===== config.mk =====
export PLATFORM = asap7
export DESIGN_NAME = sccb_init_sequencer
export DESIGN_NICKNAME = d
export VERILOG_FILES = /design/src/rtl/sccb_pkg.sv /design/src/rtl/sccb_cfg_rom.sv /design/src/rtl/sccb_init_sequencer.sv
export SDC_FILE = /design/constraint.sdc
export NUM_CORES = 1
export LEC_CHECK = 0
export ABC_CLOCK_PERIOD_IN_PS = 490
export BUFFER_PORTS_ARGS = -buffer_cell BUFx3_ASAP7_75t_R
export CAP_MARGIN = 20
export CORE_MARGIN = 2
export CORE_UTILIZATION = 50
export CORNER = TC
export CTS_BUF_LIST = BUFx8_ASAP7_75t_R
export DETAILED_ROUTE_END_ITERATION = 10
export PLACE_DENSITY = 0.81
export SKIP_LAST_GASP = 1
export SYNTH_ARGS = -nofsm -noshare
export SYNTH_HDL_FRONTEND = slang
export SYNTH_HIERARCHICAL = 1
export SYNTH_MINIMUM_KEEP_SIZE = 0
export SYNTH_SLANG_ARGS = --single-unit

===== constraint.sdc =====
# times in ps, capacitances in fF
create_clock -name clk -period 490 [get_ports clk]
set_input_delay 98 -clock clk [delete_from_list [all_inputs] [get_ports clk]]
set_output_delay 98 -clock clk [all_outputs]
set_load 1 [all_outputs]

===== src/rtl/sccb_pkg.sv =====
// Shared constants and state type for the SCCB camera init sequencer.
// Table entries are {reg, val}; two reserved codes act as control markers.
package sccb_pkg;

    localparam logic [15:0] SCCB_END   = 16'hFFFF;
    localparam logic [15:0] SCCB_DELAY = 16'hFFF0;

    localparam int unsigned PROFILE_QVGA_MIN  = 0;
    localparam int unsigned PROFILE_FULL_TUNE = 1;

    typedef enum logic [2:0] {
        IDLE,
        FETCH,
        DECODE,
        ISSUE,
        WAIT_DONE,
        DELAY,
        FINISH
    } seq_state_t;

endpackage


===== src/rtl/sccb_cfg_rom.sv =====
// Camera init tables, one per profile, with a registered output.
// Any address past a table's end marker, or an unknown profile, reads as SCCB_END.
module sccb_cfg_rom
    import sccb_pkg::*;
#(
    parameter int unsigned ADDR_W       = 8,
    parameter int unsigned NUM_PROFILES = 2,
    localparam int unsigned PROF_W      = (NUM_PROFILES > 1) ? $clog2(NUM_PROFILES) : 1
) (
    input  logic              clk,
    input  logic [PROF_W-1:0] profile,
    input  logic [ADDR_W-1:0] addr,
    output logic [15:0]       dout
);

    logic [31:0] w_idx;
    logic [31:0] w_prof;
    logic [15:0] w_entry;

    assign w_idx  = 32'(addr);
    assign w_prof = 32'(profile);

    always_comb begin
        w_entry = SCCB_END;
        if (w_prof == PROFILE_QVGA_MIN) begin
            case (w_idx)
                0:       w_entry = 16'h1280;
                1:       w_entry = 16'h1214;
                2:       w_entry = 16'h40D0;
                3:       w_entry = 16'h13E7;
                4:       w_entry = 16'h5578;
                default: w_entry = SCCB_END;
            endcase
        end else if (w_prof == PROFILE_FULL_TUNE) begin
            // Soft reset must settle before any further register write lands.
            case (w_idx)
                0:       w_entry = 16'h1280;
                1:       w_entry = SCCB_DELAY;
                2:       w_entry = 16'h1214;
                3:       w_entry = 16'h1716;
                4:       w_entry = 16'h1804;
                5:       w_entry = 16'h3224;
                6:       w_entry = 16'h1902;
                7:       w_entry = 16'h1A7A;
                8:       w_entry = 16'h030A;
                9:       w_entry = 16'h4F80;
                10:      w_entry = 16'h5080;
                11:      w_entry = 16'h5100;
                12:      w_entry = 16'h5222;
                13:      w_entry = 16'h535E;
                14:      w_entry = 16'h5480;
                15:      w_entry = 16'h589E;
                16:      w_entry = 16'h7A20;
                17:      w_entry = 16'h7B10;
                18:      w_entry = 16'h7C1E;
                19:      w_entry = 16'h7D35;
                20:      w_entry = 16'h13E7;
                21:      w_entry = 16'h0000;
                22:      w_entry = 16'h1418;
                23:      w_entry = 16'h2495;
                24:      w_entry = 16'h2533;
                25:      w_entry = 16'h26E3;
                26:      w_entry = 16'h40D0;
                default: w_entry = SCCB_END;
            endcase
        end
    end

    always_ff @(posedge clk) begin
        dout <= w_entry;
    end

endmodule


===== src/rtl/sccb_init_sequencer.sv =====
// Walks the selected init table and issues {reg,val} writes to the SCCB master,
// handling delay/end markers, NACK retry, abort and table overrun.
module sccb_init_sequencer
    import sccb_pkg::*;
#(
    parameter int unsigned ADDR_W       = 8,
    parameter int unsigned NUM_PROFILES = 2,
    parameter int unsigned DELAY_CYCLES = 250000,
    parameter int unsigned MAX_RETRY    = 3,
    localparam int unsigned PROF_W      = (NUM_PROFILES > 1) ? $clog2(NUM_PROFILES) : 1
) (
    input  logic              clk,
    input  logic              rst_n,
    input  logic              start,
    input  logic              abort,
    input  logic [PROF_W-1:0] profile_sel,
    output logic              wr_req,
    output logic [7:0]        wr_reg,
    output logic [7:0]        wr_val,
    input  logic              wr_ack,
    input  logic              wr_done,
    input  logic              wr_nack,
    output logic              busy,
    output logic              done,
    output logic              error,
    output logic [ADDR_W-1:0] cur_index
);

    localparam int unsigned DLY_W = (DELAY_CYCLES > 1) ? $clog2(DELAY_CYCLES) : 1;
    localparam int unsigned RTY_W = (MAX_RETRY > 0) ? $clog2(MAX_RETRY + 1) : 1;

    seq_state_t        r_state,   w_state;
    logic [PROF_W-1:0] r_profile, w_profile;
    logic [ADDR_W-1:0] r_index,   w_index;
    logic [RTY_W-1:0]  r_retry,   w_retry;
    logic [DLY_W-1:0]  r_delay,   w_delay;
    logic [7:0]        r_wr_reg,  w_wr_reg;
    logic [7:0]        r_wr_val,  w_wr_val;
    logic              r_busy,    w_busy;
    logic              r_done,    w_done;
    logic              r_error,   w_error;
    logic              r_abort_pend, w_abort_pend;
    logic              w_wr_req;
    logic [15:0]       w_rom_dout;
    logic              w_last_index;

    sccb_cfg_rom #(
        .ADDR_W       (ADDR_W),
        .NUM_PROFILES (NUM_PROFILES)
    ) u_rom (
        .clk     (clk),
        .profile (r_profile),
        .addr    (r_index),
        .dout    (w_rom_dout)
    );

    assign w_last_index = (r_index == '1);

    always_comb begin
        w_state      = r_state;
        w_profile    = r_profile;
        w_index      = r_index;
        w_retry      = r_retry;
        w_delay      = r_delay;
        w_wr_reg     = r_wr_reg;
        w_wr_val     = r_wr_val;
        w_busy       = r_busy;
        w_done       = r_done;
        w_error      = r_error;
        w_abort_pend = r_abort_pend;
        w_wr_req     = 1'b0;

        unique case (r_state)
            IDLE: begin
                if (start && !abort) begin
                    w_profile = profile_sel;
                    w_index   = '0;
                    w_retry   = '0;
                    w_done    = 1'b0;
                    w_error   = 1'b0;
                    w_busy    = 1'b1;
                    w_state   = FETCH;
                end
            end
            FETCH: begin
                if (abort) begin
                    w_busy  = 1'b0;
                    w_state = IDLE;
                end else begin
                    w_state = DECODE;
                end
            end
            DECODE: begin
                if (abort) begin
                    w_busy  = 1'b0;
                    w_state = IDLE;
                end else if (w_rom_dout == SCCB_END) begin
                    w_state = FINISH;
                end else if (w_rom_dout == SCCB_DELAY) begin
                    w_delay = '0;
                    w_state = DELAY;
                end else begin
                    w_wr_reg = w_rom_dout[15:8];
                    w_wr_val = w_rom_dout[7:0];
                    w_state  = ISSUE;
                end
            end
            ISSUE: begin
                // Abort withdraws the request combinationally so no new transfer can start.
                if (abort) begin
                    w_busy  = 1'b0;
                    w_state = IDLE;
                end else begin
                    w_wr_req = 1'b1;
                    if (wr_ack) begin
                        w_abort_pend = 1'b0;
                        w_state      = WAIT_DONE;
                    end
                end
            end
            WAIT_DONE: begin
                // Abort is remembered so a short pulse still stops the run once the transfer ends.
                if (abort) begin
                    w_abort_pend = 1'b1;
                end
                if (wr_done) begin
                    w_abort_pend = 1'b0;
                    if (abort || r_abort_pend) begin
                        w_busy  = 1'b0;
                        w_state = IDLE;
                    end else if (!wr_nack) begin
                        w_retry = '0;
                        if (w_last_index) begin
                            w_error = 1'b1;
                            w_busy  = 1'b0;
                            w_state = IDLE;
                        end else begin
                            w_index = r_index + ADDR_W'(1);
                            w_state = FETCH;
                        end
                    end else if (r_retry < RTY_W'(MAX_RETRY)) begin
                        w_retry = r_retry + RTY_W'(1);
                        w_state = ISSUE;
                    end else begin
                        w_error = 1'b1;
                        w_busy  = 1'b0;
                        w_state = IDLE;
                    end
                end
            end
            DELAY: begin
                if (abort) begin
                    w_busy  = 1'b0;
                    w_state = IDLE;
                end else if (r_delay == DLY_W'(DELAY_CYCLES - 1)) begin
                    if (w_last_index) begin
                        w_error = 1'b1;
                        w_busy  = 1'b0;
                        w_state = IDLE;
                    end else begin
                        w_index = r_index + ADDR_W'(1);
                        w_state = FETCH;
                    end
                end else begin
                    w_delay = r_delay + DLY_W'(1);
                end
            end
            FINISH: begin
                w_done  = 1'b1;
                w_busy  = 1'b0;
                w_state = IDLE;
            end
            default: begin
                w_busy  = 1'b0;
                w_state = IDLE;
            end
        endcase
    end

    always_ff @(posedge clk or negedge rst_n) begin
        if (!rst_n) begin
            r_state      <= IDLE;
            r_profile    <= '0;
            r_index      <= '0;
            r_retry      <= '0;
            r_delay      <= '0;
            r_wr_reg     <= '0;
            r_wr_val     <= '0;
            r_busy       <= 1'b0;
            r_done       <= 1'b0;
            r_error      <= 1'b0;
            r_abort_pend <= 1'b0;
        end else begin
            r_state      <= w_state;
            r_profile    <= w_profile;
            r_index      <= w_index;
            r_retry      <= w_retry;
            r_delay      <= w_delay;
            r_wr_reg     <= w_wr_reg;
            r_wr_val     <= w_wr_val;
            r_busy       <= w_busy;
            r_done       <= w_done;
            r_error      <= w_error;
            r_abort_pend <= w_abort_pend;
        end
    end

    assign wr_req    = w_wr_req;
    assign wr_reg    = r_wr_reg;
    assign wr_val    = r_wr_val;
    assign busy      = r_busy;
    assign done      = r_done;
    assign error     = r_error;
    assign cur_index = r_index;

endmodule


==> run summary, run 1 <==
Pins Over Slew Limit: 0
DRC violations left: 0
Worst-path clk slew: 15 ps
Crit path largest cell delay: 96 ps
most used cell, CP: OR4x1
sequential fraction of the synthesis area: 37.08%
clock sinks: 68
placed instance count: 667
hold crit path type: flop to flop
PD cells: 12910 nW/um2
worst reg2reg setup slack: 81 ps
CP Class: flop to flop
Core Util, Final: 57.89%
crit path max fanout: 18
post-placement setup slack: 82.10 ps
placed cell area: 70.99 um2
Starting Density: 52.12%
M4 wire len: 143 um
DR iter-0 viols: 162
clock tree from TritonCTS: built
Skew-Pair Late Insertion Delay: 54 ps
hold_sp: busy
vias: 4976
reg-to-reg critical path endpoint: r_delay[3]
DR pass1 iterations: 4
die area: 239.2 um2
Die H: 15.47 um
CTS buffer count: 9
Crit path buffers/inverters: 1
hold_buf cts: 0
non-filler cells in the finished layout: 683
final worst path period share: 83.40%
Syn Area/Cell: 0.1243 um2
post-route cell area: 73.02 um2
dpl hpwl: 950.1 um
Hold Path Depth: 1
final worst slack: 81.36 ps
outcome: finished, final reports clean
total track usage: 6.514%
Critical Path RT: 523 ps
largest net degree at the start of global routing: 53
most common cell after layout, fill and taps aside: INVx1
final hold slack: 56.88 ps
Ys Warns: 33
Layout area overhead: 11.07%
gpl congestion: 0.5782
RSZ-0062 raised after global routing: no
# port buffers: 35
I/O pins: 36
Post-Syn Area: 65.74 um2
vias in the first global route: 4417
Mapped Cells: 529
Largest regs: r_delay (18), u_rom/dout (16)
fmax: 2447 MHz
most frequent cells in the layout: INVx1 (80), DFFASRHQNx1 (52), TIEHIx1 (52)
Layout fillers: 688
post-CTS setup buffers: 0
die width: 15.47 um
Clock Skew: 3.914 ps
Yosys cell types: 35
CP delay by family, top: simple AND/OR/NAND/NOR gates
Resized Gates After CTS: 0
Final Power: 942.6 uW
buffer depth of the longest clock path: 2
slowest library cell on the worst path: OR4x1
Rows: 41
Core Footprint: 126.1 um2
layout net count: 604
WL per Instance: 1.881 um
CP endpoint kind: flop
FF-to-FF path depth: 6
routed wl M3: 639 um
worst-margin pin slew: 177.4 ps
WL M2: 475 um
n_diodes: 0
Final Hold Fails: 0
H-tree depth: 3
share of layout cells above drive strength 1: 24.79%
Yosys reg bits: 68
Finish-stage setup viols: 0
Setup TNS Final: 0 ps
Leak: 56.06 nW
Overflow after GRT: 0
min Tclk post-route: 408.6 ps
Max-Cap Viols: 0
reg2reg start: r_state[2]
Hold EP: busy
Final ANT Viol Nets: 0
max FFs per register: 18
Startpoint Class: flop
via/cell ratio: 7.286
Slew Limit Headroom: 44.56%
Post-Route WL: 1285 um
first-pass GRT wire length: 2118 um
critical path arrival: 441 ps
most flop-heavy register: r_delay
Root Driver: BUFx8
worst vdd ir: 3.062 mV
cells along the critical path: INVx1 > NAND2x1 > OA21x2 > OR4x1 > OR4x1 > AOI21x1
[report_power, final]
part	total [mW]	internal, mW	switching, mW
registers	0.313	0.249	0.0644
clock network	0.128	0.0667	0.0614
logic	0.501	0.251	0.251
[layout make-up]
| cell class | count | area (um2) | share of cell area [%] |
|---|---|---|---|
| multi-input combinational | 345 | 34.90 | 47.80 |
| inverter | 79 | 3.455 | 4.732 |
| tie | 52 | 2.274 | 3.115 |
| clock inverter | 7 | 0.4520 | 0.6190 |
| timing repair buffer | 41 | 3.587 | 4.912 |
| sequential | 68 | 24.38 | 33.39 |
| clock buffer | 9 | 1.575 | 2.157 |
| tap | 82 | 2.391 | 3.275 |
[synthesized netlist by cell type]
cell type | instances | area share [%]
XNOR2x2 | 3 | 0.73
AO32x1 | 4 | 0.71
BUFx6f | 3 | 0.67
BUFx2 | 27 | 3.0
OR3x1 | 35 | 4.7
OA21x2 | 45 | 7.0
NAND2x1 | 43 | 5.7
OAI22x1 | 7 | 1.6
AOI211x1 | 4 | 1.1
NOR2x1 | 14 | 1.9
AND5x1 | 3 | 0.53
NOR3x1 | 3 | 0.73
OA22x2 | 2 | 0.44
AND2x2 | 18 | 2.4
DFFASRHQNx1 | 52 | 30
AND4x1 | 12 | 1.9
OA31x2 | 1 | 0.33
AO221x1 | 5 | 1.1
AO21x2 | 1 | 0.16
INVx1 | 79 | 5.3
OA211x2 | 11 | 2.0
BUFx4f | 1 | 0.18
OR2x2 | 12 | 1.6
AOI22x1 | 3 | 0.67
OR4x1 | 18 | 2.8
OR5x1 | 5 | 0.89
BUFx3 | 5 | 0.67
OAI21x1 | 14 | 2.5
AND3x1 | 20 | 2.7
AO22x1 | 5 | 1.0
AOI21x1 | 11 | 2.0
TIEHIx1 | 1 | 0.067
AO21x1 | 45 | 6.0
XNOR2x1 | 1 | 0.27
DFFHQNx1 | 16 | 7.1
[how the worst max path moves through the flow]
stage / slack [ps] / end / from / depth (start not counted)
floorplan: 145 / cur_index[2] / abort / 8
global placement: 89 / r_delay[3] / r_state[2] / 6
detailed placement: 82 / r_delay[3] / r_state[2] / 6
CTS: 86 / r_delay[3] / r_state[2] / 6
global route: 69 / r_delay[3] / r_state[2] / 6
finish: 81 / r_delay[3] / r_state[2] / 6
[metal layers]
metal  vias up  track usage, %  part of all wire, %
M7           -               0                    0
M4          31           1.854                   11
M6           0               0                    0
M2        2692           15.48                   37
M1        1905               -                    -
M3         348           12.79                   50
M5           0           1.578                  2.0
[kinds of logic after synthesis]
logic type / after synthesis / share of synthesized area (%)
DFF: 68 / 37.08
and+or+nand+nor: 183 / 25.70
xor gates and xnor gates: 4 / 0.9980
AOI/OAI and AO/OA: 158 / 26.39
other: 1 / 0.06653
buffers and inverters: 115 / 9.758
(Power assumes the default switching activity.)
==> run 2, diff against run 1 <==
--- a/config.mk
+++ b/config.mk
@@ -5,7 +5,7 @@
 export SDC_FILE = /design/constraint.sdc
 export NUM_CORES = 1
 export LEC_CHECK = 0
-export ABC_CLOCK_PERIOD_IN_PS = 490
+export ABC_CLOCK_PERIOD_IN_PS = 390
 export BUFFER_PORTS_ARGS = -buffer_cell BUFx3_ASAP7_75t_R
 export CAP_MARGIN = 20
 export CORE_MARGIN = 2
==> constraint.sdc (replaced) <==
# times in ps, capacitances in fF
create_clock -name clk -period 390 [get_ports clk]
set_input_delay 78 -clock clk [delete_from_list [all_inputs] [get_ports clk]]
set_output_delay 78 -clock clk [all_outputs]
set_load 1 [all_outputs]
==> run summary, run 2 (synthesis results as in run 1) <==
buffer depth of the longest clock path: 2 (unchanged)
vias in the first global route: 4515 (was 4417)
share of layout cells above drive strength 1: 26.46% (was 24.79%)
FF-to-FF path depth: 7 (was 6)
DR iter-0 viols: 187 (was 162)
Die H: 15.47 um (unchanged)
Layout fillers: 698 (was 688)
most common cell after layout, fill and taps aside: INVx1 (unchanged)
Largest regs: r_delay (18), u_rom/dout (16) (unchanged)
crit path max fanout: 11 (was 18)
H-tree depth: 3 (unchanged)
Reg area: 24.38 um2 (unchanged)
Root Driver: BUFx8 (unchanged)
dpl hpwl: 982 um (was 950.1 um)
most frequent cells in the layout: INVx1 (81), BUFx3 (55), DFFASRHQNx1 (52), TIEHIx1 (52) (was INVx1 (80), DFFASRHQNx1 (52), TIEHIx1 (52))
RSZ-0062 raised after global routing: no (unchanged)
critical path arrival: 392 ps (was 441 ps)
hold_buf cts: 0 (unchanged)
area occupied by multi-input gates: 34.90 um2 (unchanged)
n_diodes: 0 (unchanged)
Finish-stage setup viols: 0 (unchanged)
worst-margin pin slew: 162.2 ps (was 177.4 ps)
hold_sp: wr_ack (was busy)
die area: 239.2 um2 (unchanged)
DR pass1 iterations: 4 (unchanged)
Overflow after GRT: 0 (unchanged)
Setup TNS Final: 0 ps (unchanged)
Startpoint Class: flop (unchanged)
via/cell ratio: 7.186 (was 7.286)
clock sinks: 68 (unchanged)
placed cell area: 72.36 um2 (was 70.99 um2)
placed instance count: 682 (was 667)
Skew-Pair Late Insertion Delay: 54 ps (about the same)
CTS buffer count: 9 (unchanged)
gpl congestion: 0.5855 (was 0.5782)
fmax: 2811 MHz (was 2447 MHz)
PD cells: 16360 nW/um2 (was 12910 nW/um2)
Final ANT Viol Nets: 0 (unchanged)
Core Footprint: 126.1 um2 (unchanged)
clock tree from TritonCTS: built (unchanged)
DRC violations left: 0 (unchanged)
Hold Path Depth: 2 (was 1)
Layout area overhead: 13.31% (was 11.07%)
vias: 5016 (was 4976)
worst reg2reg setup slack: 34 ps (was 81 ps)
Critical Path RT: 427 ps (was 523 ps)
CP endpoint kind: flop (unchanged)
Max-Cap Viols: 0 (unchanged)
max FFs per register: 18 (unchanged)
reg-to-reg critical path endpoint: r_delay[13] (was r_delay[3])
I/O pins: 36 (unchanged)
Core Util, Final: 59.06% (was 57.89%)
non-filler cells in the finished layout: 698 (was 683)
reg2reg start: r_state[2] (unchanged)
min Tclk post-route: 355.7 ps (was 408.6 ps)
most flop-heavy register: r_delay (unchanged)
Resized Gates After CTS: 0 (unchanged)
CP Class: flop to flop (unchanged)
Hold EP: r_abort_pend (was busy)
worst vdd ir: 3.979 mV (was 3.062 mV)
Worst-path clk slew: 16 ps (was 15 ps)
# port buffers: 35 (unchanged)
post-CTS setup buffers: 0 (unchanged)
die width: 15.47 um (unchanged)
Clock Skew: 3.415 ps (was 3.914 ps)
Pins Over Slew Limit: 0 (unchanged)
Final Hold Fails: 0 (unchanged)
layout net count: 619 (was 604)
hold crit path type: input port to flop (was flop to flop)
Final Power: 1.218 mW (was 942.6 uW)
post-route cell area: 74.49 um2 (was 73.02 um2)
first-pass GRT wire length: 2169 um (was 2118 um)
largest net degree at the start of global routing: 53 (unchanged)
WL per Instance: 1.894 um (was 1.881 um)
Post-Route WL: 1322 um (was 1285 um)
Rows: 41 (unchanged)
Leak: 58.55 nW (was 56.06 nW)
outcome: finished, final reports clean (unchanged)
Slew Limit Headroom: 49.32% (was 44.56%)
total track usage: 6.731% (was 6.514%)
Starting Density: 52.12% (unchanged)
final worst path period share: 91.21% (was 83.40%)
==> run 2: cell count changes in the layout (fill, tap and decap cells not counted) <==
cell,delta
INVx3,-2
INVx4,+1
BUFx8,+1
BUFx3,+14
INVx1,+1
BUFx6f,+1
INVx2,-1
==> run 2: per-layer routing <==
metal  routed length [um]  part of all wire (%)  GRT usage (%)
M6                      0                     0              0
M4                    148                    11          2.390
M3                    661                    50          13.37
M7                      0                     0              0
M5                     28                   2.1          1.729
M2                    483                    37          15.31
==> run 2: power by group <==
part	switching [mW]	internal [mW]
combinational	0.337	0.335
clock	0.0768	0.0914
sequential	0.0655	0.313
total	0.479	0.739
==> run 2: stage by stage <==
step           worst slack (ps)  hold WS (ps)
6_report                  34.29         37.60
4_1_cts                   36.39         36.31
5_1_grt                   23.92         35.09
3_5_place_dp              38.58         58.25
2_1_floorplan             60.58         55.06
3_3_place_gp              47.45         57.25
==> run 2: cell type report <==
| class | instances | share of cell area [%] |
|---|---|---|
| inverters | 79 | 4.639 |
| repair buffers | 56 | 6.655 |
| clock buffers | 10 | 2.349 |
| multi-input cells | 345 | 46.86 |
| clock inverters | 6 | 0.5089 |
| tie cells | 52 | 3.053 |
| well taps | 82 | 3.210 |
| flip-flops and latches | 68 | 32.73 |
==> run 2: worst max-delay path, cell delays in order (launching register included) <==
cell	delay [ps]
DFFASRHQNx1	85
NAND2x1	35
OR2x2	32
AND5x1	43
OR4x1	57
BUFx3	44
AO21x1	20
AO21x2	21
==> run 2: how the worst max path moves through the flow <==
stage | from | endpoint | slack (ps) | cells after the start
CTS | r_state[1] | wr_req | 36 | 3
finish | r_state[2] | r_delay[13] | 34 | 7
detailed placement | r_state[2] | r_delay[10] | 39 | 7
floorplan | r_delay[1] | r_delay[13] | 61 | 7
global route | r_state[2] | r_delay[9] | 24 | 7
global placement | r_state[2] | r_delay[10] | 47 | 7
==> run 3, diff against run 2 <==
--- a/config.mk
+++ b/config.mk
@@ -5,6 +5,7 @@
 export SDC_FILE = /design/constraint.sdc
 export NUM_CORES = 1
 export LEC_CHECK = 0
+export ABC_AREA = 1
 export ABC_CLOCK_PERIOD_IN_PS = 390
 export BUFFER_PORTS_ARGS = -buffer_cell BUFx3_ASAP7_75t_R
 export CAP_MARGIN = 20
==> run summary, run 3 <==
share of layout cells above drive strength 1: 18.37% (was 26.46%)
Layout area overhead: 12.33% (was 13.31%)
crit path max fanout: 9 (was 11)
Post-Syn Area: 80.54 um2 (was 65.74 um2)
Yosys top cell by area: DFFASRHQNx1 (unchanged)
hold_buf cts: 0 (unchanged)
Hold Path Depth: 2 (unchanged)
gpl congestion: 0.5873 (was 0.5855)
Clock Skew: 3.149 ps (was 3.415 ps)
count leader, synth: INVx1 (unchanged)
Yosys reg bits: 68 (unchanged)
CP endpoint kind: flop (unchanged)
CP Class: flop to flop (unchanged)
clock tree from TritonCTS: built (unchanged)
clock sinks: 68 (unchanged)
Final Power: 1.185 mW (was 1.218 mW)
final worst path period share: 90.96% (was 91.21%)
via/cell ratio: 6.575 (was 7.186)
die area: 278.6 um2 (was 239.2 um2)
FF-to-FF path depth: 9 (was 7)
Yosys cell types: 35 (unchanged)
sequential fraction of the synthesis area: 30.27% (was 37.08%)
synth cell count leaders: INVx1 (108), NAND2x1 (95), NOR2x1 (76) (was INVx1 (79), DFFASRHQNx1 (52), AO21x1 (45), OA21x2 (45), NAND2x1 (43))
post-CTS setup buffers: 0 (unchanged)
first-pass GRT wire length: 2497 um (was 2169 um)
# port buffers: 35 (unchanged)
I/O pins: 36 (unchanged)
Max-Cap Viols: 0 (unchanged)
Final ANT Viol Nets: 0 (unchanged)
buffer depth of the longest clock path: 2 (unchanged)
most common flop cell mapped by yosys: DFFASRHQNx1 (unchanged)
Setup TNS Final: 0 ps (unchanged)
most common cell after layout, fill and taps aside: INVx1 (unchanged)
dpl hpwl: 1220 um (was 982 um)
Largest regs: r_delay (18), u_rom/dout (16) (unchanged)
most frequent cells in the layout: INVx1 (108), NAND2x1 (95), NOR2x1 (76) (was INVx1 (81), BUFx3 (55), DFFASRHQNx1 (52), TIEHIx1 (52))
Worst Setup EP: r_state[2] (was r_delay[13])
FFs w/ async S/R, synth: 76.47% (unchanged)
placed cell area: 87.76 um2 (was 72.36 um2)
outcome: finished, final reports clean (unchanged)
worst-margin pin slew: 167.3 ps (was 162.2 ps)
Ys Warns: 33 (unchanged)
die width: 16.69 um (was 15.47 um)
DR iter-0 viols: 106 (was 187)
Core Footprint: 156.9 um2 (was 126.1 um2)
Core Util, Final: 57.65% (was 59.06%)
worst reg2reg setup slack: 35 ps (was 34 ps)
Post-Route WL: 1523 um (was 1322 um)
critical path arrival: 405 ps (was 392 ps)
DRC violations left: 0 (unchanged)
n_diodes: 0 (unchanged)
top-area cell type share of the netlist area: 24.48% (was 29.98%)
largest net degree at the start of global routing: 53 (unchanged)
Startpoint Class: flop (unchanged)
Leak: 72.39 nW (was 58.55 nW)
layout net count: 765 (was 619)
DR pass1 iterations: 4 (unchanged)
Skew-Pair Late Insertion Delay: 54 ps (about the same)
vias in the first global route: 5227 (was 4515)
Pins Over Slew Limit: 0 (unchanged)
Mapped Cells: 663 (was 529)
post-route cell area: 90.47 um2 (was 74.49 um2)
H-tree depth: 3 (unchanged)
Root Driver: BUFx8 (unchanged)
worst setup path start: r_state[2] (unchanged)
Finish-stage setup viols: 0 (unchanged)
Final Hold Fails: 0 (unchanged)
min Tclk post-route: 354.7 ps (was 355.7 ps)
worst vdd ir: 4.010 mV (was 3.979 mV)
Starting Density: 51.32% (was 52.12%)
reg-to-reg critical path endpoint: r_state[2] (was r_delay[13])
CTS buffer count: 9 (unchanged)
max FFs per register: 18 (unchanged)
Slew Limit Headroom: 47.71% (was 49.32%)
final hold slack: 42.50 ps (was 37.60 ps)
most flop-heavy register: r_delay (unchanged)
vias: 5615 (was 5016)
main area contributors after synthesis: DFFASRHQNx1 (24%), OAI21x1 (11%), NAND2x1 (10%), NOR2x1 (8.3%), AOI21x1 (7.8%) (was DFFASRHQNx1 (30%), DFFHQNx1 (7.1%), OA21x2 (7.0%), AO21x1 (6.0%), NAND2x1 (5.7%))
hold crit path type: input port to flop (unchanged)
Die H: 16.69 um (was 15.47 um)
RSZ-0062 raised after global routing: no (unchanged)
PD cells: 13100 nW/um2 (was 16360 nW/um2)
fmax: 2819 MHz (was 2811 MHz)
Rows: 46 (was 41)
Resized Gates After CTS: 0 (unchanged)
Worst-path clk slew: 17 ps (was 16 ps)
WL per Instance: 1.783 um (was 1.894 um)
Syn Area/Cell: 0.1215 um2 (was 0.1243 um2)
reg2reg start: r_state[2] (unchanged)
Overflow after GRT: 0 (unchanged)
Critical Path RT: 440 ps (was 427 ps)
total track usage: 6.608% (was 6.731%)
run 3: cell count changes in the layout (fill, tap and decap cells not counted), sizes merged, moves of 20 or more:
cell   delta
NOR2     +76
NAND2    +61
OAI21    +59
AOI21    +43
INV      +39
OA21     -32
OR3      -30
NAND3    +20
run 3: routing by layer:
layer	track usage [%]	wire length, um	share of wire, %
M6	0	0	0
M4	1.755	154	10
M2	15.41	579	38
M5	1.063	18	1.2
M3	13.63	770	51
M7	0	0	0
run 3: how the worst min path moves through the flow:
stage | startpoint | end | slack [ps]
after floorplan | r_retry[1] | r_retry[1] | 55
after global placement | r_retry[1] | r_retry[1] | 57
after detailed placement | r_retry[1] | r_retry[1] | 58
after CTS | profile_sel | r_profile | 41
after global routing | profile_sel | r_profile | 41
final | profile_sel | r_profile | 43
run 3: layout make-up:
class	count	area [um2]
multi-input cells	457	48.42
repair buffers	50	4.432
inverters	119	5.570
tie cells	52	2.274
fillers	786	66.47
flip-flops and latches	68	24.38
well taps	92	2.683
clock inverters	7	1.137
clock buffers	9	1.575
run 3: cell families after synthesis:
logic type / after synthesis / share of synthesized area (%)
AOI/OAI and AO/OA: 184 / 25.65
other: 1 / 0.05431
buffers and inverters: 137 / 9.558
xor gates and xnor gates: 4 / 0.7965
and+or+nand+nor: 269 / 33.67
DFF: 68 / 30.27
run 3: through the flow:
step	instances	worst slack (ps)
final	854	35.26
after global routing	854	24.09
after CTS	854	37.08
after detailed placement	838	36.97
after global placement	838	44.23
after floorplan	714	69.06
run 3: power by group:
group          switching (mW)  internal (mW)
Combinational           0.435          0.235
Sequential             0.0553          0.278
Clock                  0.0924         0.0896
Total                   0.583          0.602
run 3: critical path, cell delays in order (launching register included):
cell	delay [ps]
DFFASRHQNx1	93
INVx6	24
NAND2x2	23
NOR2x2	22
BUFx3	37
NAND2x1	20
AOI21x1	58
NOR2x1	34
AOI21x1	20
NOR2x1	16
